Note: the PDK is modified. The flow below ran on IHP SG13G2 with a modified .lib file, in which the cells' delays, pin capacitances and power were randomly rescaled. The results are therefore not those of the original IHP SG13G2. The other PDK files (.lef, .gds, wire RC) are unchanged.

--- config.mk ---
export PLATFORM = ihp-sg13g2
export DESIGN_NAME = mau_add_arbiter
export DESIGN_NICKNAME = d
export VERILOG_FILES = /design/src/rtl/mau_pkg.sv /design/src/rtl/mau_rr_arbiter.sv /design/src/rtl/mau_add_arbiter.sv
export SDC_FILE = /design/constraint.sdc
export NUM_CORES = 1
export LEC_CHECK = 0
export ABC_CLOCK_PERIOD_IN_PS = 2200
export BUFFER_PORTS_ARGS = -buffer_cell sg13g2_buf_2
export CAP_MARGIN = 20
export CORE_AREA = 22 22 165 168
export CTS_BUF_LIST = sg13g2_buf_16
export DETAILED_ROUTE_END_ITERATION = 7
export DIE_AREA = 0 0 187 190
export LIB_FILES = /design/modified/sg13g2_stdcell_typ_1p20V_25C.lib
export PLACE_DENSITY = 0.84
export SETUP_SLACK_MARGIN = 0.02
export SYNTH_ARGS = -nofsm -noshare
export SYNTH_HDL_FRONTEND = slang
export SYNTH_SLANG_ARGS = --single-unit
--- constraint.sdc ---
create_clock -name clk -period 2.2 [get_ports clk]
set_input_delay 0.44 -clock clk [delete_from_list [all_inputs] [get_ports clk]]
set_output_delay 0.44 -clock clk [all_outputs]
set_load 0.1 [all_outputs]
--- src/rtl/mau_pkg.sv ---
// Shared MAU types: packed float format and the adder-arbiter FSM states.
package mau_pkg;

  localparam int unsigned MAU_EXP_W   = 5;
  localparam int unsigned MAU_MAN_W   = 18;
  localparam int unsigned MAU_FLOAT_W = 1 + MAU_EXP_W + MAU_MAN_W;

  typedef struct packed {
    logic                 sign;
    logic [MAU_EXP_W-1:0] exponent;
    logic [MAU_MAN_W-1:0] mantissa;
  } mau_float_t;

  typedef enum logic [1:0] {
    ARB_IDLE  = 2'd0,
    ARB_START = 2'd1,
    ARB_WAIT  = 2'd2,
    ARB_RESP  = 2'd3
  } mau_arb_state_e;

endpackage

--- src/rtl/mau_rr_arbiter.sv ---
// Combinational round-robin grant: first valid requester at or after the pointer wins.
module mau_rr_arbiter #(
  parameter int unsigned N_REQ = 4,
  parameter int unsigned ID_W  = $clog2(N_REQ)
) (
  input  logic [N_REQ-1:0] i_req_valid,
  input  logic [ID_W-1:0]  i_ptr,
  output logic [N_REQ-1:0] o_grant_c,
  output logic [ID_W-1:0]  o_grant_id_c,
  output logic             o_any_c
);

  always_comb begin
    o_grant_c    = '0;
    o_grant_id_c = '0;
    o_any_c      = 1'b0;
    for (int unsigned k = 0; k < N_REQ; k++) begin
      int unsigned w_idx;
      w_idx = (32'(i_ptr) + k) % N_REQ;
      if (!o_any_c && i_req_valid[ID_W'(w_idx)]) begin
        o_any_c                   = 1'b1;
        o_grant_c[ID_W'(w_idx)]   = 1'b1;
        o_grant_id_c              = ID_W'(w_idx);
      end
    end
  end

endmodule

--- src/rtl/mau_add_arbiter.sv ---
// Shares one MAU adder between N_REQ requesters: grant, start, wait fixed latency, respond.
module mau_add_arbiter
  import mau_pkg::*;
#(
  parameter int unsigned N_REQ       = 4,
  parameter int unsigned ADD_LATENCY = 4,
  parameter int unsigned ID_W        = $clog2(N_REQ)
) (
  input  logic                  clk,
  input  logic                  reset,
  input  logic [N_REQ-1:0]      req_valid,
  output logic [N_REQ-1:0]      req_ready,
  input  mau_float_t [N_REQ-1:0] req_a,
  input  mau_float_t [N_REQ-1:0] req_b,
  output logic [N_REQ-1:0]      rsp_valid,
  input  logic [N_REQ-1:0]      rsp_ready,
  output mau_float_t            rsp_c,
  output logic                  add_start,
  output logic                  add_a_sign,
  output logic [MAU_EXP_W-1:0]  add_a_exponent,
  output logic [MAU_MAN_W-1:0]  add_a_mantissa,
  output logic                  add_b_sign,
  output logic [MAU_EXP_W-1:0]  add_b_exponent,
  output logic [MAU_MAN_W-1:0]  add_b_mantissa,
  input  logic                  add_c_sign,
  input  logic [MAU_EXP_W-1:0]  add_c_exponent,
  input  logic [MAU_MAN_W-1:0]  add_c_mantissa,
  output logic                  busy
);

  localparam int unsigned     CNT_W    = (ADD_LATENCY > 1) ? $clog2(ADD_LATENCY) : 1;
  localparam logic [CNT_W-1:0] CNT_LOAD = CNT_W'(ADD_LATENCY - 1);
  localparam logic [ID_W-1:0]  ID_LAST  = ID_W'(N_REQ - 1);

  mau_arb_state_e   r_state, w_state_nxt;
  logic [ID_W-1:0]  r_ptr, r_id;
  logic [CNT_W-1:0] r_cnt;
  mau_float_t       r_a, r_b, r_c;
  logic             r_add_start, r_busy;
  logic [N_REQ-1:0] r_rsp_valid;

  logic [N_REQ-1:0] w_grant, w_rsp_oh;
  logic [ID_W-1:0]  w_grant_id;
  logic             w_any, w_accept;

  mau_rr_arbiter #(.N_REQ(N_REQ), .ID_W(ID_W)) u_rr (
    .i_req_valid (req_valid),
    .i_ptr       (r_ptr),
    .o_grant_c   (w_grant),
    .o_grant_id_c(w_grant_id),
    .o_any_c     (w_any)
  );

  always_ff @(posedge clk) begin
    if (reset) r_state <= ARB_IDLE;
    else       r_state <= w_state_nxt;
  end

  // Next state; req_ready is offered only while idle.
  always_comb begin
    w_state_nxt        = r_state;
    w_accept           = 1'b0;
    req_ready          = '0;
    w_rsp_oh           = '0;
    w_rsp_oh[r_id]     = 1'b1;
    case (r_state)
      ARB_IDLE: begin
        req_ready = w_grant;
        if (w_any) begin
          w_accept    = 1'b1;
          w_state_nxt = ARB_START;
        end
      end
      ARB_START: w_state_nxt = ARB_WAIT;
      ARB_WAIT:  if (r_cnt == '0) w_state_nxt = ARB_RESP;
      ARB_RESP:  if (rsp_ready[r_id]) w_state_nxt = ARB_IDLE;
      default:   w_state_nxt = ARB_IDLE;
    endcase
  end

  // Datapath plus outputs registered from the next state.
  always_ff @(posedge clk) begin
    if (reset) begin
      r_ptr       <= '0;
      r_id        <= '0;
      r_cnt       <= '0;
      r_a         <= '0;
      r_b         <= '0;
      r_c         <= '0;
      r_add_start <= 1'b0;
      r_busy      <= 1'b0;
      r_rsp_valid <= '0;
    end else begin
      if (w_accept) begin
        r_id  <= w_grant_id;
        r_a   <= req_a[w_grant_id];
        r_b   <= req_b[w_grant_id];
        r_ptr <= (w_grant_id == ID_LAST) ? '0 : w_grant_id + ID_W'(1);
      end
      if (r_state == ARB_START)                       r_cnt <= CNT_LOAD;
      else if (r_state == ARB_WAIT && r_cnt != '0)    r_cnt <= r_cnt - CNT_W'(1);
      if (r_state == ARB_WAIT && r_cnt == '0)
        r_c <= '{sign: add_c_sign, exponent: add_c_exponent, mantissa: add_c_mantissa};
      r_add_start <= (w_state_nxt == ARB_START);
      r_busy      <= (w_state_nxt != ARB_IDLE);
      r_rsp_valid <= (w_state_nxt == ARB_RESP) ? w_rsp_oh : '0;
    end
  end

  assign add_start      = r_add_start;
  assign busy           = r_busy;
  assign rsp_valid      = r_rsp_valid;
  assign rsp_c          = r_c;
  assign add_a_sign     = r_a.sign;
  assign add_a_exponent = r_a.exponent;
  assign add_a_mantissa = r_a.mantissa;
  assign add_b_sign     = r_b.sign;
  assign add_b_exponent = r_b.exponent;
  assign add_b_mantissa = r_b.mantissa;

endmodule

--- ihp-sg13g2_excerpts/config.mk ---
# From ihp-sg13g2/config.mk (excerpt)
# A value set with ?= is a default, which the design's own settings replace.
export DONT_USE_CELLS += \
sg13g2_lgcp_1 \
sg13g2_sighold \
sg13g2_slgcp_1 \
sg13g2_dfrbp_2
export IO_PLACER_V ?= Metal2
export IO_PLACER_H ?= Metal3
export CORE_MARGIN ?= 17.5
export PLACE_DENSITY ?= 0.65
export MIN_ROUTING_LAYER    ?= Metal2
export MAX_ROUTING_LAYER    ?= Metal5
--- ihp-sg13g2_excerpts/tech.lef ---
# From ihp-sg13g2/lef/sg13g2_tech.lef (excerpt)
LAYER Metal1
  TYPE ROUTING ;
  DIRECTION HORIZONTAL ;
  PITCH 0.42 ;
  WIDTH 0.16 ;
END Metal1
LAYER Metal2
  TYPE ROUTING ;
  DIRECTION VERTICAL ;
  PITCH 0.48 ;
  WIDTH 0.20 ;
END Metal2
LAYER Metal3
  TYPE ROUTING ;
  DIRECTION HORIZONTAL ;
  PITCH 0.42 ;
  WIDTH 0.20 ;
END Metal3
LAYER Metal4
  TYPE ROUTING ;
  DIRECTION VERTICAL ;
  PITCH 0.48 ;
  WIDTH 0.20 ;
END Metal4
LAYER Metal5
  TYPE ROUTING ;
  DIRECTION HORIZONTAL ;
  PITCH 0.42 ;
  WIDTH 0.20 ;
END Metal5
# From ihp-sg13g2/lef/sg13g2_stdcell.lef (excerpt)
SITE CoreSite
  CLASS CORE ;
  SIZE 0.48 BY 3.78 ;
END CoreSite
--- ihp-sg13g2_excerpts/setRC.tcl ---
# From ihp-sg13g2/setRC.tcl (excerpt)
# Resistance in kohm and capacitance in pF, per um of wire. Final timing uses extracted values instead.
set_layer_rc -layer Metal2 -resistance 2.53519E-03 -capacitance 1.69121E-04
set_layer_rc -layer Metal3 -resistance 1.54329E-03 -capacitance 1.82832E-04
set_layer_rc -layer Metal4 -resistance 6.31424E-04 -capacitance 1.66454E-04
set_layer_rc -layer Metal5 -resistance 6.84051E-04 -capacitance 8.57431E-05
set_wire_rc -signal -resistance 2.07259E-03 -capacitance 1.73072E-04
set_wire_rc -clock -resistance 2.48603E-03 -capacitance 1.44812E-04
--- ihp-sg13g2_excerpts/modified/cells.lib ---
/* Modified .lib (not the original IHP SG13G2 values) */
/* An excerpt, not the whole library; the values are the modified ones that the flow read. Cells:
   for some kinds of gate, the type with the most instances after synthesis of run 1. It also covers
   part of the worst setup path after layout of run 1. Some of that path's arcs have their delay
   table, with only the index points near the path's slews and loads. Where several tables fit an
   arc's edges, the slowest sets its delay; tables that set no delay on this path are left out.
   Further tables are examples, with their first few index points only. Everything else is left out.
   */
/* /design/modified/sg13g2_stdcell_typ_1p20V_25C.lib (modified) */
library (sg13g2_stdcell_typ_1p20V_25C) {
  delay_model : table_lookup;
  capacitive_load_unit (1,pf);
  leakage_power_unit : "1pW";
  time_unit : "1ns";
  voltage_unit : "1V";
  nom_voltage : 1.2;
  power_lut_template (POWER_7x7ds1) {
    variable_1 : input_transition_time;
    variable_2 : total_output_net_capacitance;
  }
  lu_table_template (TIMING_DELAY_7x7ds1) {
    variable_1 : input_net_transition;
    variable_2 : total_output_net_capacitance;
  }
  power_lut_template (passive_POWER_7x1ds1) {
    variable_1 : input_transition_time;
  }
  cell (sg13g2_a21oi_1) {
    area : 9.072;
    cell_leakage_power : 78.9891;
    pin (Y) {
      direction : "output";
      function : "!((A1*A2)+B1)";
    }
    pin (A1) {
      direction : "input";
      capacitance : 0.00213988;
    }
    pin (A2) {
      direction : "input";
      capacitance : 0.00216514;
    }
    pin (B1) {
      direction : "input";
      capacitance : 0.00204359;
    }
  }
  cell (sg13g2_a221oi_1) {
    area : 14.5152;
    pin (Y) {
      direction : "output";
      function : "!((A1*A2)+(B1*B2)+C1)";
      timing () {
        related_pin : "B1";
        timing_sense : negative_unate;
        timing_type : combinational;
        when : "(A1 * !A2 * B2 * !C1)";
        cell_fall (TIMING_DELAY_7x7ds1) {
          index_1 ("0.0186, 0.0966, 0.174");
          index_2 ("0.001, 0.0234, 0.039");
          values ( \
            "0.0735749, 0.226274, 0.330013", \
            "0.124349, 0.294416, 0.398868", \
            "0.156669, 0.354554, 0.464411" \
          );
        }
      }
    }
    pin (A1) {
      direction : "input";
      capacitance : 0.00210625;
    }
    pin (A2) {
      direction : "input";
      capacitance : 0.00213175;
    }
    pin (B1) {
      direction : "input";
      capacitance : 0.00207642;
    }
    pin (B2) {
      direction : "input";
      capacitance : 0.00214462;
    }
    pin (C1) {
      direction : "input";
      capacitance : 0.00202769;
    }
  }
  cell (sg13g2_and2_1) {
    area : 9.072;
    cell_leakage_power : 141.738;
    pin (X) {
      direction : "output";
      function : "(A*B)";
    }
    pin (A) {
      direction : "input";
      capacitance : 0.0019832;
    }
    pin (B) {
      direction : "input";
      capacitance : 0.00197817;
    }
  }
  cell (sg13g2_and3_2) {
    area : 12.7008;
    pin (X) {
      direction : "output";
      function : "(A*B*C)";
      timing () {
        related_pin : "B";
        timing_sense : positive_unate;
        timing_type : combinational;
        cell_rise (TIMING_DELAY_7x7ds1) {
          index_1 ("0.0186, 0.0966, 0.174");
          index_2 ("0.001, 0.0468");
          values ( \
            "0.140469, 0.243651", \
            "0.178157, 0.2818", \
            "0.208196, 0.313546" \
          );
        }
      }
    }
    pin (A) {
      direction : "input";
      capacitance : 0.00199248;
    }
    pin (B) {
      direction : "input";
      capacitance : 0.00196869;
    }
    pin (C) {
      direction : "input";
      capacitance : 0.00197172;
    }
  }
  cell (sg13g2_buf_1) {
    area : 7.2576;
    cell_leakage_power : 80.5314;
    pin (X) {
      direction : "output";
      function : "A";
      timing () {
        related_pin : "A";
        timing_sense : positive_unate;
        timing_type : combinational;
        cell_fall (TIMING_DELAY_7x7ds1) {
          index_1 ("0.0966, 0.174");
          index_2 ("0.001, 0.0234");
          values ( \
            "0.0871909, 0.144979", \
            "0.107529, 0.166733" \
          );
        }
      }
    }
    pin (A) {
      direction : "input";
      capacitance : 0.00233129;
    }
  }
  cell (sg13g2_buf_16) {
    area : 45.36;
    pin (X) {
      direction : "output";
      function : "A";
      timing () {
        related_pin : "A";
        timing_sense : positive_unate;
        timing_type : combinational;
        cell_rise (TIMING_DELAY_7x7ds1) {
          index_1 ("0.0186, 0.0966, 0.174");
          index_2 ("0.001, 0.3744");
          values ( \
            "0.057089, 0.132541", \
            "0.0954822, 0.172152", \
            "0.120387, 0.199112" \
          );
        }
      }
    }
    pin (A) {
      direction : "input";
      capacitance : 0.0175614;
    }
  }
  cell (sg13g2_buf_2) {
    area : 9.072;
    pin (X) {
      direction : "output";
      function : "A";
      timing () {
        related_pin : "A";
        timing_sense : positive_unate;
        timing_type : combinational;
        cell_rise (TIMING_DELAY_7x7ds1) {
          index_1 ("0.0186, 0.0966");
          index_2 ("0.001, 0.0468");
          values ( \
            "0.0571897, 0.128726", \
            "0.0953786, 0.168017" \
          );
        }
      }
    }
    pin (A) {
      direction : "input";
      capacitance : 0.00269784;
    }
  }
  cell (sg13g2_dfrbpq_1) {
    area : 48.9888;
    cell_leakage_power : 352.256;
    pin (Q) {
      direction : "output";
      function : "IQ";
      timing () {
        related_pin : "CLK";
        timing_sense : non_unate;
        timing_type : rising_edge;
        cell_rise (TIMING_DELAY_7x7ds1) {
          index_1 ("0.0186, 0.0966, 0.174");
          index_2 ("0.001, 0.0234");
          values ( \
            "0.217274, 0.307963", \
            "0.269497, 0.360986", \
            "0.305177, 0.396498" \
          );
        }
      }
    }
    pin (CLK) {
      direction : "input";
      capacitance : 0.00210496;
      internal_power () {
        rise_power (passive_POWER_7x1ds1) {
          index_1 ("0.0186, 0.0966");
          values ( \
            "0.0162388, 0.0156709" \
          );
        }
      }
    }
    pin (D) {
      direction : "input";
      capacitance : 0.00107891;
    }
    pin (RESET_B) {
      direction : "input";
      capacitance : 0.00386586;
    }
    ff (IQ,IQN) {
      clear : "RESET_B'";
      clocked_on : "CLK";
      next_state : "D";
    }
  }
  cell (sg13g2_inv_1) {
    area : 5.4432;
    cell_leakage_power : 59.223;
    pin (Y) {
      direction : "output";
      function : "!(A)";
      timing () {
        related_pin : "A";
        timing_sense : negative_unate;
        timing_type : combinational;
        cell_rise (TIMING_DELAY_7x7ds1) {
          index_1 ("0.0186, 0.0966");
          index_2 ("0.001, 0.0234, 0.039");
          values ( \
            "0.0180969, 0.0747093, 0.112761", \
            "0.0350534, 0.112094, 0.151661" \
          );
        }
      }
    }
    pin (A) {
      direction : "input";
      capacitance : 0.00263805;
    }
  }
  cell (sg13g2_mux2_1) {
    area : 18.144;
    cell_leakage_power : 165.047;
    pin (X) {
      direction : "output";
      function : "(!S*A0)+(S*A1)";
      timing () {
        related_pin : "A0";
        timing_sense : positive_unate;
        timing_type : combinational;
        cell_rise (TIMING_DELAY_7x7ds1) {
          index_1 ("0.0186, 0.0966");
          index_2 ("0.001, 0.0234");
          values ( \
            "0.111978, 0.212073", \
            "0.162314, 0.262881" \
          );
        }
      }
      internal_power () {
        related_pin : "S";
        rise_power (POWER_7x7ds1) {
          index_1 ("0.0186, 0.0966");
          index_2 ("0.001, 0.0234, 0.039");
          values ( \
            "0.0176089, 0.0183473, 0.0184006", \
            "0.0174317, 0.0181327, 0.018246" \
          );
        }
      }
    }
    pin (A0) {
      direction : "input";
      capacitance : 0.00291958;
    }
    pin (A1) {
      direction : "input";
      capacitance : 0.00302884;
    }
    pin (S) {
      direction : "input";
      capacitance : 0.00530283;
    }
  }
  cell (sg13g2_nand2_1) {
    area : 7.2576;
    cell_leakage_power : 68.2463;
    pin (Y) {
      direction : "output";
      function : "!(A*B)";
      timing () {
        related_pin : "A";
        timing_sense : negative_unate;
        timing_type : combinational;
        cell_rise (TIMING_DELAY_7x7ds1) {
          index_1 ("0.0186, 0.0966, 0.174");
          index_2 ("0.001, 0.0234, 0.039");
          values ( \
            "0.0297606, 0.113787, 0.170426", \
            "0.0572543, 0.169662, 0.228321", \
            "0.0709749, 0.213933, 0.279599" \
          );
        }
      }
      internal_power () {
        related_pin : "B";
        rise_power (POWER_7x7ds1) {
          index_1 ("0.0186, 0.0966, 0.174");
          index_2 ("0.001, 0.0234");
          values ( \
            "0.00197569, 0.00212513", \
            "0.00182118, 0.00198725", \
            "0.00193902, 0.00192479" \
          );
        }
      }
    }
    pin (A) {
      direction : "input";
      capacitance : 0.00268391;
    }
    pin (B) {
      direction : "input";
      capacitance : 0.00276965;
    }
  }
  cell (sg13g2_nor2_1) {
    area : 7.2576;
    cell_leakage_power : 92.0451;
    pin (Y) {
      direction : "output";
      function : "!(A+B)";
    }
    pin (A) {
      direction : "input";
      capacitance : 0.00261498;
    }
    pin (B) {
      direction : "input";
      capacitance : 0.00251039;
    }
  }
  cell (sg13g2_nor2b_1) {
    area : 9.072;
    pin (Y) {
      direction : "output";
      function : "!(A+!B_N)";
      timing () {
        related_pin : "B_N";
        timing_sense : positive_unate;
        timing_type : combinational;
        cell_rise (TIMING_DELAY_7x7ds1) {
          index_1 ("0.0186, 0.0966");
          index_2 ("0.001, 0.0234, 0.039");
          values ( \
            "0.116463, 0.329182, 0.47465", \
            "0.170795, 0.383916, 0.529831" \
          );
        }
      }
    }
    pin (A) {
      direction : "input";
      capacitance : 0.00251419;
    }
    pin (B_N) {
      direction : "input";
      capacitance : 0.0019487;
    }
  }
  cell (sg13g2_o21ai_1) {
    area : 9.072;
    cell_leakage_power : 103.845;
    pin (Y) {
      direction : "output";
      function : "!((A1+A2)*B1)";
      timing () {
        related_pin : "A1";
        timing_sense : negative_unate;
        timing_type : combinational;
        cell_rise (TIMING_DELAY_7x7ds1) {
          index_1 ("0.0186, 0.0966");
          index_2 ("0.001, 0.0234, 0.039");
          values ( \
            "0.0721888, 0.241517, 0.357463", \
            "0.102976, 0.276515, 0.392766" \
          );
        }
      }
    }
    pin (A1) {
      direction : "input";
      capacitance : 0.00313554;
    }
    pin (A2) {
      direction : "input";
      capacitance : 0.00310676;
    }
    pin (B1) {
      direction : "input";
      capacitance : 0.00298496;
    }
  }
  cell (sg13g2_tiehi) {
    area : 7.2576;
    cell_leakage_power : 38.9043;
    pin (L_HI) {
      direction : "output";
      function : "1";
    }
  }
}
(results with the modified .lib)
# Word-level counts from Yosys, hierarchy flattened
# Cells that the tools add are included.
# op_classes
addsub	5
order_cmp	11
eq_ne	6
n_mux	46
bitwise	4
n_reduce_logical	19
# ops
operator	n
$bmux 24 s2	2
$mux 24	2
$mux 2	10
$mux 4	5
$lt 2x3->1 const B	6
$mux 1	16
$or 4x4->4	3
$bmux 1 s2	5
$demux 1 s2	5
$ge 2x1->1 const B	5
$logic_and 1x1->1	10
$eq 2x2->1 const B	4
$pmux 2 s4	1
$reduce_bool 2->1	3
$add 2x1->2 const B	2
$add 2x2->2 const B	2
$eq 2x1->1 const B	2
$logic_not 2->1	2
$logic_not 1->1	3
$reduce_or 2->1	1
$sub 2x1->2 const B	1
$not 1->1	1
# totals
reg_bits	86
inputBits	226
out_inout_bits	82
word_cells	107

# Longest topological paths before layout
# Gate-level depths: netlist of run 1.
# depth
word_depth	17
ltp_mapped	10
mapped_depth_nobuf	6

# Modules after synthesis
# From an unflattened synthesis of run 1, not the netlist that was laid out.
# unflattened
cells_unflattened	419
hier_area_um2	9013.9
# by_module_without_submodules
module	n_inst	cells_each	area_each_um2	seq_area_each_um2
mau_add_arbiter	1	389	8723.6	4213.0
mau_rr_arbiter	1	30	290.3	0.0

# Worst setup path after synthesis of run 1
# OpenSTA, ideal clock, no wires.
# synth_path
path_type	input to register
from	input req_valid[3]
to	register r_ptr[1]
setup_time_ps	204
t_arrival_ps	2204
required_ps	1996
path_slack_ps	-208
stages	6
path_buffers	1
cell_sequence	buf_2 > o21ai_1 > nand3_1 > a21oi_1 > nor3_1 > nor2_1
# synth_between
elab_chain_cells	14
word_cells_on_any_way	27
cone_classes	add/sub (1); eq/ne (1); mux (19); reduce/logical (6)
# synth_lines
item	line	rtl
from (decl)	mau_add_arbiter.sv:11	input logic [N_REQ-1:0] req_valid,
$bmux 1 s2	mau_rr_arbiter.sv:20	if (!o_any_c && i_req_valid[ID_W'(w_idx)]) begin
$mux 1 (not written as such)	mau_rr_arbiter.sv:20	
$mux 1	mau_rr_arbiter.sv:20	
$logic_not 1->1	mau_rr_arbiter.sv:20	
$logic_and 1x1->1	mau_rr_arbiter.sv:20	
$mux 1	mau_rr_arbiter.sv:20	
$logic_not 1->1	mau_rr_arbiter.sv:20	
$logic_and 1x1->1	mau_rr_arbiter.sv:20	
$mux 1	mau_rr_arbiter.sv:20	
$logic_not 1->1	mau_rr_arbiter.sv:20	
$logic_and 1x1->1	mau_rr_arbiter.sv:20	
$mux 2 / $mux 1 (equally long branches)	mau_rr_arbiter.sv:20	
$add 2x1->2, or another cell as far along	mau_add_arbiter.sv:98	r_ptr <= (w_grant_id == ID_LAST) ? '0 : w_grant_id + ID_W'(1);
$mux 2 / $mux 1 (equally long branches)	mau_add_arbiter.sv:98, mau_add_arbiter.sv:66	
to (signal assigned)	mau_add_arbiter.sv:98	
to (decl)	mau_add_arbiter.sv:36	logic [ID_W-1:0] r_ptr, r_id;
# Several ways; a longest one is shown, not always the timed one. The select of a mux whose other input is x is not followed.
# A chain may end at the register's enable or synchronous reset.

# Worst setup path in the final report of run 1
# layout_path
from	input req_valid[2]
to	output req_ready[3]
# layout_between
elab_chain_cells	13
word_cells_on_any_way	25
cone_classes	mux (16); bitwise (3); reduce/logical (6)
# layout_lines
item	line	rtl
$bmux 1 s2	mau_rr_arbiter.sv:20	
$mux 1 (not written as such)	mau_rr_arbiter.sv:20	
$mux 1	mau_rr_arbiter.sv:20	
$logic_not 1->1	mau_rr_arbiter.sv:20	
$logic_and 1x1->1	mau_rr_arbiter.sv:20	
$mux 1	mau_rr_arbiter.sv:20	
$logic_not 1->1	mau_rr_arbiter.sv:20	
$logic_and 1x1->1	mau_rr_arbiter.sv:20	
$mux 1	mau_rr_arbiter.sv:20	
$logic_not 1->1	mau_rr_arbiter.sv:20	
$logic_and 1x1->1	mau_rr_arbiter.sv:20	
$mux 4 (*)	mau_rr_arbiter.sv:20	
$mux 4 (*)	mau_add_arbiter.sv:66	case (r_state)
to (decl)	mau_add_arbiter.sv:12	output logic [N_REQ-1:0] req_ready,
# Every way passes the cells marked *; elsewhere a longest branch is shown, timed or not. The select of a mux whose other input is x is not followed.

# Cells and area after synthesis of run 1, for the excerpt's cell types
# synth_cells_by_type
cell_type	n	area_um2
nand2_1	101	733.0
dfrbpq_1	86	4213.0
a21oi_1	56	508.0
mux2_1	52	943.5
nor2_1	34	246.8
and2_1	24	217.7
buf_1	16	116.1
buf_2	11	99.8
o21ai_1	7	63.5
inv_1	5	27.2
nor2b_1	4	36.3
a221oi_1	3	43.5
tiehi	1	7.3
other types (14)	93	1760.8
total	493	9016.6

# Worst setup path after layout of run 1, arc by arc
# Extracted parasitics: loads include the wires, and delays are computed at the effective capacitance, not at the whole load.
# layout_launch
path_type	input to output
input_arrival_ns	0.4400
# layout_arcs
cell_type	arc	edge_in_out	input_wire_delay_ns	input_slew_ns	fanout	load_pF	arc_delay_ns	t_out_ns
buf_2	A to X	rise to rise	0.0001	0.0001	8	0.0328	0.0973	0.5374
nor2b_1	B_N to Y	rise to rise	0.0006	0.0770	2	0.0060	0.2045	0.7424
a221oi_1	B1 to Y	rise to fall	0.0000	0.1219	1	0.0047	0.1646	0.9070
buf_1	A to X	fall to fall	0.0001	0.1430	2	0.0118	0.1274	1.0345
nor2b_1	A to Y	fall to rise	0.0002	0.0487	2	0.0087	0.1478	1.1825
buf_4	A to X	rise to rise	0.0001	0.1519	8	0.0522	0.1799	1.3625
and3_2	B to X	rise to rise	0.0004	0.0716	1	0.0189	0.2064	1.5693
buf_16	A to X	rise to rise	0.0002	0.0757	1	0.1123	0.1057	1.6752
# layout_capture
t_arrival_ns	1.6799
required_ns	1.7600
path_slack_ns	0.0801

(results with the modified .lib)
==> results of run 1 <==
==> registers in the layout, summed over array words and instances, names as in the netlist <==
name	cells
add_a_exponent	5
add_a_mantissa	18
add_a_sign	1
add_b_exponent	5
add_b_mantissa	18
add_b_sign	1
add_start	1
busy	1
r_cnt	2
r_id	2
r_ptr	2
r_state	2
rsp_c	24
rsp_valid	4
==> layout make-up <==
class / instances / area share [%]
Clock inverter: 10 / 0.406
Tie cell: 86 / 4.66
Inverter: 5 / 0.203
Clock buffer: 17 / 5.76
Sequential cell: 86 / 31.5
Timing Repair Buffer: 371 / 25.5
Multi-Input combinational cell: 359 / 32.0
==> cells by family after synthesis <==
family	synth area share, %
flops	46.7
compound gates	10.2
other cells	0.0805
mux	20.2
simple gates	17.0
buf+inv	5.82
==> critical path: stages <==
cell      delay, ns
buf_2          0.10
nor2b_1        0.20
a221oi_1       0.16
buf_1          0.13
nor2b_1        0.15
buf_4          0.18
and3_2         0.21
buf_16         0.11
==> layout by cell type (no fill, tap or decap), drive strengths merged <==
cell / synthesis / layout
buf: 42 / 388
nand2: 101 / 101
dfrbpq: 86 / 86
tiehi: 1 / 86
a21oi: 56 / 56
mux2: 52 / 52
nor2: 38 / 38
a22oi: 26 / 26
and2: 24 / 24
mux4: 23 / 23
inv: 5 / 15
o21ai: 7 / 7
and3: 6 / 6
nand2b: 6 / 6
nor3: 6 / 6
nor2b: 5 / 5
a221oi: 3 / 3
nor4: 3 / 3
a21o: 2 / 2
nand3: 1 / 1
==> repair_timing <==
| item | CTS | global route |
|---|---|---|
| setup endpoints to repair | 0 | 12 |
| hold endpoints to repair | 0 | 0 |
| gates resized for setup | 0 | 3 |
| setup buffers | 0 | 3 |
==> path summary, 6_finish.rpt <==
| kind | cells past startpoint | slack (ns) | start | endpoint |
|---|---|---|---|---|
| worst max-delay path | 8 | 0.08 | req_valid[2] | req_ready[3] |
| worst min-delay path | 2 | 0.43 | rsp_c[7] | rsp_c[7] |
| worst max register to register | 7 | 0.19 | r_ptr[1] | add_a_mantissa[14] |
| worst min register to register | 2 | 0.43 | rsp_c[7] | rsp_c[7] |
==> layer usage <==
metal / GRT usage, % / share of wire (%) / up-vias
Metal1: - / - / 2609
Metal2: 22.7 / 51 / 2150
Metal3: 16.1 / 47 / 79
Metal4: 0.101 / 1.9 / 0
Metal5: 0 / 0 / -
==> stage by stage <==
| stage | hold WS [ns] | total power [mW] | setup slack (ns) | instances |
|---|---|---|---|---|
| finish | 0.427 | 11.5 | 0.0801 | 934 |
| global route | 0.418 | 11.8 | 0.000187 | 934 |
| CTS | 0.417 | 11.5 | 0.0829 | 931 |
| detailed placement | 0.422 | 9.07 | -0.0163 | 904 |
| global placement | 0.415 | 9.03 | 0.0253 | 904 |
| floorplan | 0.411 | 7.92 | 0.0852 | 578 |
==> power by group through the flow <==
| stage | Clock (mW) | Sequential, mW | Combinational, mW |
|---|---|---|---|
| floorplan | 0 | 5.82 | 2.10 |
| global placement | 0 | 4.33 | 4.70 |
| detailed placement | 0 | 4.35 | 4.72 |
| CTS | 2.46 | 4.32 | 4.74 |
| global route | 2.53 | 4.35 | 4.95 |
| finish | 2.44 | 4.32 | 4.75 |
==> summary.md, run 1 <==
| Metric | Value |
|---|---|
| Status | finished with violations |
| Final Cycle Share | 96.4% |
| Tap cells | 0 |
| PortBufs | 307 |
| Clock buffers created by TritonCTS | 17 |
| Post-DRT Antenna Nets | 0 |
| Ranking of synthesized cells by area | dfrbpq_1, mux2_1, mux4_1, nand2_1, a21oi_1 |
| Die Ht | 190 um |
| Final GP Congestion | 0.653 |
| Data required, critical path | 1.76 ns |
| Leakage | 374 nW |
| F_max | 0.472 GHz |
| Slew @ Worst Pin | 0.379 ns |
| Vias/cell | 5.18 |
| Multi-input logic area | 0.00429 mm2 |
| Power share of the clock group | 21.2% |
| Grt ovf | 0 |
| Mapped Avg Cell Area | 18.3 um2 |
| Total internal power | 8.28 mW |
| Final Util | 65.4% |
| DRC viols | 0 |
| WL Metal3 | 12300 um |
| Largest net degree at the start of global routing | 17 |
| Area leader, netlist | dfrbpq_1 |
| Metal2 Wirelength | 13400 um |
| P_sw | 3.22 mW |
| Syn Inst Count | 493 |
| Gr usage total | 9.57% |
| Area delta synth->final | 48.5% |
| Tmin final | 2.12 ns |
| Netlist cell types | 27 |
| WS Path Type | in2out |
| First-pass GRT wire length | 37300 um |
| H-tree depth | 4 |
| Critical path startpoint category | input port |
| Synthesized area | 0.00902 mm2 |
| Type of element capturing the critical path | primary output |
| Routed WL per cell | 28.1 um |
| Final wirelength | 26300 um |
| Commonest cells post-synth | nand2_1, dfrbpq_1, a21oi_1 |
| # hold bufs at CTS | 0 |
| Die area | 0.0355 mm2 |
| Via count | 4838 |
| Initial Util | 44.0% |
| Num rows | 38 |
| Detailed Routing Iterations Pass 1 | 4 |
| Max-cap violations | 0 |
| RSZ-0062 raised after global routing | no |
| Clock root cell | buf_16 |
| Sequential cell area | 0.00421 mm2 |
| Maximum vdd drop | 0.0105 V |
| Clock skew | 0.00847 ns |
| Count of pins over their slew limit | 0 |
| Vias in the first global route | 5134 |
| Crit-path max FO | 8 |
| Initial antenna violation count | 0 |
| Chip Width | 187 um |
| Initial detailed-routing violation count | 229 |
| DP HPWL | 22600 um |
| Metal4 WL | 491 um |
| Worst Path Arrival | 1.68 ns |
| Synth top area share | 46.7% |
| Pwr/cell area | 859 mW/mm2 |
| Flop pwr share | 37.5% |
| Ys flop type | dfrbpq_1 |
| Combinational fraction of design power | 41.3% |
| TritonCTS clock tree | done |
| Boundary Pins | 308 |
| Fillers | 1044 |
| Clock Path Buffers | 2 |
| CTS clk-pin slew, worst paths | 0.02 ns |
| Share of layout cells above drive strength 1 | 37.4% |
| Pins over their fanout limit | 1 |
| Hold Vio Cnt, Final | 0 |
| Number of clock sinks | 86 |
| Sequential area share after synthesis | 46.7% |
| Failing checks | max-fanout violations |
| Setup violators final | 0 |
| Clk Latency, worst-skew pair | 0.22 ns |
| YS warnings | 1 |
| Rel. slew slack | 84.9% |
| Fin Setup TNS | 0 ns |
| Final #Nets | 1152 |
| Cell area after layout | 0.0134 mm2 |
| Core footprint | 0.0205 mm2 |
| Flops & latches, synth | 86 |
| Ant. Diodes | 0 |
| Most common cell in the netlist | nand2_1 |
| Worst Hold Class | reg2reg |
| Sw Ratio | 28.0% |
| DP Area | 0.0125 mm2 |
No activity file was read; power rests on OpenSTA's default activity.
==> run 2: changes to the inputs <==
--- a/config.mk
+++ b/config.mk
@@ -6,14 +6,15 @@
 export NUM_CORES = 1
 export LEC_CHECK = 0
 export ABC_CLOCK_PERIOD_IN_PS = 2200
-export BUFFER_PORTS_ARGS = -buffer_cell sg13g2_buf_2
 export CAP_MARGIN = 20
 export CORE_AREA = 22 22 165 168
 export CTS_BUF_LIST = sg13g2_buf_16
 export DETAILED_ROUTE_END_ITERATION = 7
 export DIE_AREA = 0 0 187 190
+export DONT_BUFFER_PORTS = 1
+export GPL_ROUTABILITY_DRIVEN = 0
 export LIB_FILES = /design/modified/sg13g2_stdcell_typ_1p20V_25C.lib
-export PLACE_DENSITY = 0.84
+export PLACE_DENSITY = 0.66
 export SETUP_SLACK_MARGIN = 0.02
 export SYNTH_ARGS = -nofsm -noshare
 export SYNTH_HDL_FRONTEND = slang
(results with the modified .lib)
==> run 2 against run 1 <==
  * Register-to-register slack worse by 0.09 ns
  * Clock-buffer cell count unchanged
  * Via count down 18%
  * The flow still finishes with violations (max-fanout violations)
  * Sequential power up 10%
  * Clock skew about the same
  * Largest cell class unchanged
  * Non-clock buffer count down 272
  * Final cell count down 29%
  * Global-route usage down 1.1 points
  * Worst setup slack better by 0.016 ns
  * Critical path type is now reg2reg
  * Worst hold slack worse by 0.12 ns
  * Die area unchanged
  * Critical path depth up 5
==> summary.md, run 2 (same netlist as run 1, synthesis figures left out) <==
| Metric | Value |
|---|---|
| Slew @ Worst Pin | 0.647 ns (was 0.379 ns) |
| H-tree depth | 4 (unchanged) |
| WS Path Type | reg2reg (was in2out) |
| Die Ht | 190 um (unchanged) |
| Clock buffers created by TritonCTS | 17 (unchanged) |
| DP Area | 0.0101 mm2 (was 0.0125 mm2) |
| Tap cells | 0 (unchanged) |
| Worst hold slack | 0.303 ns (was 0.427 ns) |
| Type of element capturing the critical path | flip-flop (was primary output) |
| CP top delay family | buffers and inverters (was simple AND/OR/NAND/NOR gates) |
| TritonCTS clock tree | done (unchanged) |
| Max FFs per register | 24 (unchanged) |
| Critical path startpoint category | flip-flop (was input port) |
| Setup violators final | 0 (unchanged) |
| Via count | 3950 (was 4838) |
| Num rows | 38 (unchanged) |
| Detailed Routing Iterations Pass 1 | 4 (unchanged) |
| Initial antenna violation count | 0 (unchanged) |
| Worst Path Arrival | 2.15 ns (was 1.68 ns) |
| Crit-path max FO | 8 (unchanged) |
| First-pass GRT wire length | 32800 um (was 37300 um) |
| Leakage | 454 nW (was 374 nW) |
| Final #Nets | 880 (was 1152) |
| Initial Util | 44.0% (unchanged) |
| Tmin final | 2.10 ns (was 2.12 ns) |
| Number of clock sinks | 86 (unchanged) |
| Initial detailed-routing violation count | 253 (was 229) |
| Crit path top cell by count | buf_16 (was nor2b_1) |
| Critical-path top delay cell | dfrbpq_1 (was and3_2) |
| Uppermost layer routed | Metal5 (was Metal4) |
| Crit-path cells | mux2_1 > a221oi_1 > buf_1 > buf_2 > buf_8 > buf_16 > buf_16 > buf_16 > buf_16 > buf_16 > mux2_1 > a22oi_1 > nand2_1 (was buf_2 > nor2b_1 > a221oi_1 > buf_1 > nor2b_1 > buf_4 > and3_2 > buf_16) |
| WL Metal3 | 11100 um (was 12300 um) |
| Data required, critical path | 2.25 ns (was 1.76 ns) |
| Boundary Pins | 308 (unchanged) |
| Clk Latency, worst-skew pair | 0.22 ns (about the same) |
| Pins over their fanout limit | 1 (unchanged) |
| Final wirelength | 23100 um (was 26300 um) |
| DP HPWL | 19700 um (was 22600 um) |
| Core footprint | 0.0205 mm2 (unchanged) |
| Grt ovf | 0 (unchanged) |
| Worst Hold Class | in2reg (was reg2reg) |
| Area delta synth->final | 21.8% (was 48.5%) |
| Rel. slew slack | 74.2% (was 84.9%) |
| Crit path largest cell delay | 0.26 ns (was 0.21 ns) |
| Fin worst setup slack | 0.0963 ns (was 0.0801 ns) |
| Maximum vdd drop | 0.0150 V (was 0.0105 V) |
| Metal4 WL | 446 um (was 491 um) |
| Status | finished with violations (unchanged) |
| Die area | 0.0355 mm2 (unchanged) |
| DRC viols | 0 (unchanged) |
| Vias/cell | 5.97 (was 5.18) |
| PortBufs | 0 (was 307) |
| Hold Vio Cnt, Final | 0 (unchanged) |
| Largest net degree at the start of global routing | 60 (was 17) |
| Chip Width | 187 um (unchanged) |
| Clock Path Buffers | 2 (unchanged) |
| Final Cycle Share | 95.6% (was 96.4%) |
| Pwr/cell area | 1010 mW/mm2 (was 859 mW/mm2) |
| Max-cap violations | 0 (unchanged) |
| Most frequent cells in the layout | nand2_1, dfrbpq_1, tiehi (was buf_2, nand2_1, dfrbpq_1, tiehi, a21oi_1) |
| Metal2 Wirelength | 11400 um (was 13400 um) |
| Vias in the first global route | 4164 (was 5134) |
| Dpl ws | -0.132 ns (was -0.0163 ns) |
| Count of pins over their slew limit | 0 (unchanged) |
| Most common cell after layout, fill and taps aside | nand2_1 (was buf_2) |
| Dpl cells | 630 (was 904) |
| CTS clk-pin slew, worst paths | 0.02 ns (about the same) |
| Routed WL per cell | 34.9 um (was 28.1 um) |
| Share of layout cells above drive strength 1 | 6.80% (was 37.4%) |
| Clock skew | 0.00799 ns (was 0.00847 ns) |
| Total chip power | 11.1 mW (was 11.5 mW) |
| Failing checks | max-fanout violations (unchanged) |
| F_max | 0.475 GHz (was 0.472 GHz) |
| Post-DRT Antenna Nets | 0 (unchanged) |
| Bufs and invs on worst path | 8 (was 4) |
| Non-filler instance count after layout | 662 (was 934) |
| # hold bufs at CTS | 0 (unchanged) |
| Ant. Diodes | 0 (unchanged) |
| Gr usage total | 8.51% (was 9.57%) |
| Clock root cell | buf_16 (unchanged) |
| Cell area after layout | 0.0110 mm2 (was 0.0134 mm2) |
==> run 2: cell types whose count changed in the layout (fill, tap and decap cells not counted), sizes merged <==
cell,delta
buf,-272
==> run 2: area by class of cell <==
class	instances	area [um2]
Fill cell	1123	9490
Multi-Input combinational cell	359	4290
Sequential cell	86	4210
Timing Repair Buffer	99	1010
Clock buffer	17	771
Tie cell	86	624
Clock inverter	10	54.4
Inverter	5	27.2
==> run 2: per-stage QoR <==
step	util, %	setup TNS (ns)
3_5_place_dp	49.2	-1.36
2_1_floorplan	-	0
3_3_place_gp	49.2	-0.297
4_1_cts	53.4	0
6_report	53.6	0
5_1_grt	53.6	-0.0356
==> run 2: layer usage <==
layer,vias up,global-route usage (%)
Metal5,-,0
Metal3,81,14.4
Metal2,1803,20.0
Metal1,2062,-
Metal4,4,0.138
==> run 2: worst paths after layout <==
path / endpoint / slack [ns] / depth (start not counted) / start
max: add_a_mantissa[11] / 0.1 / 13 / r_ptr[1]
min reg2reg: r_cnt[0] / 0.48 / 2 / r_cnt[1]
max reg2reg: add_a_mantissa[11] / 0.1 / 13 / r_ptr[1]
min: rsp_c[3] / 0.30 / 1 / reset
==> run 2: worst register-to-register path, stage by stage, from the launching register on <==
cell and delay (ns):
dfrbpq_1 0.26, mux2_1 0.24, a221oi_1 0.24, buf_1 0.14, buf_2 0.11, buf_8 0.10, buf_16 0.08, buf_16 0.08
buf_16 0.08, buf_16 0.08, buf_16 0.07, mux2_1 0.22, a22oi_1 0.15, nand2_1 0.09
==> run 2: report_power, final <==
| group | internal, mW | total (mW) | switching, mW |
|---|---|---|---|
| Sequential | 4.15 | 4.76 | 0.612 |
| Combinational | 1.87 | 3.94 | 2.07 |
| Clock | 1.97 | 2.42 | 0.457 |
| Total | 7.98 | 11.1 | 3.14 |
==> run 2: repair_timing <==
item | CTS | global route
setup buffers | 2 | 3
pin swaps | 0 | 3
setup endpoints to repair | 9 | 29
resized for setup | 3 | 7
==> run 3: changes to the inputs <==
--- a/config.mk
+++ b/config.mk
@@ -5,16 +5,17 @@
 export SDC_FILE = /design/constraint.sdc
 export NUM_CORES = 1
 export LEC_CHECK = 0
-export ABC_CLOCK_PERIOD_IN_PS = 2200
+export ABC_AREA = 1
+export ABC_CLOCK_PERIOD_IN_PS = 2700
 export CAP_MARGIN = 20
-export CORE_AREA = 22 22 165 168
+export CORE_AREA = 22 22 180 183
 export CTS_BUF_LIST = sg13g2_buf_16
 export DETAILED_ROUTE_END_ITERATION = 7
-export DIE_AREA = 0 0 187 190
+export DIE_AREA = 0 0 202 205
 export DONT_BUFFER_PORTS = 1
 export GPL_ROUTABILITY_DRIVEN = 0
 export LIB_FILES = /design/modified/sg13g2_stdcell_typ_1p20V_25C.lib
-export PLACE_DENSITY = 0.66
+export PLACE_DENSITY = 0.65
 export SETUP_SLACK_MARGIN = 0.02
 export SYNTH_ARGS = -nofsm -noshare
 export SYNTH_HDL_FRONTEND = slang
==> constraint.sdc (replaced) <==
create_clock -name clk -period 2.7 [get_ports clk]
set_input_delay 0.54 -clock clk [delete_from_list [all_inputs] [get_ports clk]]
set_output_delay 0.54 -clock clk [all_outputs]
set_load 0.1 [all_outputs]
(results with the modified .lib)
==> run 3 against run 2 <==
  * Worst setup slack improved by 0.11 ns
  * Clock skew fell by 0.0044 ns
  * Final cell count up 63%
  * Final area rose by 15%
  * The run still ends with max-fanout violations unresolved
  * Non-clock buffer count increased by 1
  * Routed wire length is 27% higher
  * Synthesized cell count is 88% higher
  * First-iteration DRC count shrank 11%
  * Sequential share of layout area shrank 4.9 points
  * Combinational power is 9.9% lower
  * Largest power group unchanged
  * Clock power shrank 18%
==> summary.md, run 3 <==
| Metric | Value |
|---|---|
| Share of layout cells above drive strength 1 | 5.00% (was 6.80%) |
| Synthesized area | 0.0111 mm2 (was 0.00902 mm2) |
| Clock Path Buffers | 2 (unchanged) |
| Clock root cell | buf_16 (unchanged) |
| Ranking of synthesized cells by area | dfrbpq_1, nand3_1, nand2_1, inv_1, o21ai_1 (was dfrbpq_1, mux2_1, mux4_1, nand2_1, a21oi_1) |
| Ys flop type | dfrbpq_1 (unchanged) |
| Syn Inst Count | 927 (was 493) |
| Commonest cells post-synth | inv_1, nand2_1, nand3_1 (was nand2_1, dfrbpq_1, a21oi_1) |
| PortBufs | 0 (unchanged) |
| Type of element capturing the critical path | primary output (was flip-flop) |
| Fin Setup TNS | 0 ns (unchanged) |
| Hold Startpoint | reset (unchanged) |
| Core footprint | 0.0251 mm2 (was 0.0205 mm2) |
| Pwr/cell area | 823 mW/mm2 (was 1010 mW/mm2) |
| Tmin final | 2.49 ns |
| R2R cell count | 17 (was 13) |
| Most common cell after layout, fill and taps aside | inv_1 (was nand2_1) |
| Metal4 WL | 807 um (was 446 um) |
| WS Path Type | reg2out (was reg2reg) |
| Multi-input logic area | 0.00504 mm2 (was 0.00429 mm2) |
| Failing checks | max-fanout violations (unchanged) |
| Chip Width | 202 um (was 187 um) |
| Metal2 Wirelength | 15300 um (was 11400 um) |
| Die Ht | 205 um (was 190 um) |
| Tap cells | 0 (unchanged) |
| Vias/cell | 5.35 (was 5.97) |
| Gr usage total | 9.42% (was 8.51%) |
| Critical path startpoint category | flip-flop (unchanged) |
| WL Metal3 | 13200 um (was 11100 um) |
| YS warnings | 1 (unchanged) |
| Initial Util | 44.1% (was 44.0%) |
| Total chip power | 10.4 mW (was 11.1 mW) |
| Via count | 5778 (was 3950) |
| Crit-path max FO | 8 (unchanged) |
| Worst Hold Path EP | add_start (was rsp_c[3]) |
| Setup violators final | 0 (unchanged) |
| Worst Hold Class | in2reg (unchanged) |
| Flops & latches, synth | 86 (unchanged) |
| Number of clock sinks | 86 (unchanged) |
| Status | finished with violations (unchanged) |
| TritonCTS clock tree | done (unchanged) |
| Maximum vdd drop | 0.0166 V (was 0.0150 V) |
| Fillers | 1584 (was 1123) |
| Count of pins over their slew limit | 0 (unchanged) |
| Final wirelength | 29200 um (was 23100 um) |
| F_max | 0.401 GHz |
| Final #Nets | 1297 (was 880) |
| Post-DRT Antenna Nets | 0 (unchanged) |
| Area delta synth->final | 14.0% (was 21.8%) |
| Netlist cell types | 23 (was 27) |
| Max-cap violations | 0 (unchanged) |
| DP HPWL | 25200 um (was 19700 um) |
| Sequential cell area | 0.00422 mm2 (was 0.00421 mm2) |
| Clk Latency, worst-skew pair | 0.22 ns (about the same) |
| Initial detailed-routing violation count | 224 (was 253) |
| Vias in the first global route | 5884 (was 4164) |
| Area leader, netlist | dfrbpq_1 (unchanged) |
| Dpl ws | 0.204 ns (was -0.132 ns) |
| Most common cell in the netlist | inv_1 (was nand2_1) |
| Max FFs per register | 24 (unchanged) |
| Clock skew | 0.00355 ns (was 0.00799 ns) |
| Detailed Routing Iterations Pass 1 | 4 (unchanged) |
| Pins over their fanout limit | 1 (unchanged) |
| Sequential area share after synthesis | 38.1% (was 46.7%) |
| Synth top area share | 38.1% (was 46.7%) |
| Min-Delay Path Depth | 1 (unchanged) |
| Ant. Diodes | 0 (unchanged) |
| Slew @ Worst Pin | 0.689 ns (was 0.647 ns) |
| CTS clk-pin slew, worst paths | 0.02 ns (about the same) |
| Reg-to-reg startpoint | r_ptr[0] (was r_ptr[1]) |
| Num rows | 42 (was 38) |
| Die area | 0.0414 mm2 (was 0.0355 mm2) |
| Final Cycle Share | 92.3% |
| Mapped Avg Cell Area | 11.9 um2 (was 18.3 um2) |
| Data required, critical path | 2.16 ns (was 2.25 ns) |
| Fin worst setup slack | 0.207 ns (was 0.0963 ns) |
| Grt ovf | 0 (unchanged) |
| Boundary Pins | 308 (unchanged) |
| RR Endpoint | add_b_mantissa[9] (was add_a_mantissa[11]) |
| Largest net degree at the start of global routing | 17 (was 60) |
| DRC viols | 0 (unchanged) |
| Most frequent cells in the layout | inv_1, nand2_1, nand3_1 (was nand2_1, dfrbpq_1, tiehi) |
| Clock buffers created by TritonCTS | 17 (unchanged) |
| Reg-to-reg setup timing slack | 0.30 ns (was 0.1 ns) |
| Final Util | 50.3% (was 53.6%) |
| H-tree depth | 4 (unchanged) |
| Worst Path Arrival | 1.95 ns (was 2.15 ns) |
| First-pass GRT wire length | 43100 um (was 32800 um) |
| Initial antenna violation count | 0 (unchanged) |
| Leakage | 566 nW (was 454 nW) |
| Rel. slew slack | 72.5% (was 74.2%) |
| Hold Vio Cnt, Final | 0 (unchanged) |
| Routed WL per cell | 27.1 um (was 34.9 um) |
| RSZ-0062 raised after global routing | yes |
## run 3: cell count changes after synthesis, moves of 26 or more
cell,before,now
a21oi_1,56,24
inv_1,5,195
nand2b_1,5,101
a22oi_1,26,0
nor2_1,34,6
nand3_1,1,155
nand2_1,101,160
o21ai_1,7,107
mux2_1,52,0
## run 3: per-layer routing
| metal | up-vias | global-route usage [%] | part of all wire (%) |
|---|---|---|---|
| Metal1 | 3133 | - | - |
| Metal2 | 2535 | 23.4 | 52 |
| Metal3 | 110 | 15.2 | 45 |
| Metal4 | 0 | 0.0539 | 2.8 |
| Metal5 | - | 0 | 0 |
## run 3: power by group
part	switching, mW	internal [mW]
Clock	0.386	1.60
Combinational	2.00	1.56
Sequential	1.41	3.43
## run 3: area by class of cell
cell class | count | share of cell area (%)
inverter | 199 | 8.76
multi-input combinational | 581 | 40.0
tie | 86 | 4.95
clock buffer | 17 | 6.11
sequential | 86 | 33.4
timing repair buffer | 100 | 6.36
clock inverter | 10 | 0.432
## run 3: through the flow
| step | cells | hold slack, ns | area (um2) |
|---|---|---|---|
| 2_1_floorplan | 1012 | 0.400 | 11700 |
| 3_3_place_gp | 1048 | 0.437 | 11700 |
| 3_5_place_dp | 1048 | 0.433 | 11700 |
| 4_1_cts | 1075 | 0.382 | 12600 |
| 5_1_grt | 1079 | 0.381 | 12600 |
| 6_report | 1079 | 0.405 | 12600 |
## run 3: how the worst max path moves through the flow
| stage | start | to |
|---|---|---|
| after floorplan | req_valid[0] | req_ready[3] |
| after global routing | r_ptr[0] | req_ready[1] |
| after global placement | r_ptr[0] | add_b_mantissa[16] |
| after CTS | r_ptr[0] | req_ready[1] |
| final | r_ptr[0] | req_ready[1] |
| after detailed placement | req_valid[3] | add_b_mantissa[9] |
## run 3: worst max-delay path: stages (launching register included)
cell and delay, ns:
dfrbpq_2 0.32, inv_4 0.05, buf_1 0.11, nand2_1 0.08, nand2_1 0.10, nand2_2 0.07, nand3_1 0.19, o21ai_1 0.17
nand2_2 0.11, buf_2 0.14, nand2_1 0.06, nand3_1 0.13, inv_1 0.08, buf_8 0.12
## run 3: cells by family (layout without fill, tap and decap cells)
kind of cell / Yosys count / in the layout / synth area share, %
compound gates: 135 / 135 / 11.2
buf+inv: 259 / 326 / 16.3
flops: 86 / 86 / 38.1
simple gates: 446 / 446 / 34.3
other cells: 1 / 86 / 0.0656
## run 3: timing repair
item	in CTS	in global routing
endpoints found under the setup margin	1	3
pin swaps	0	2
gates cloned	0	0
hold buffers	0	0
resized for setup	1	4
setup buffers	0	4
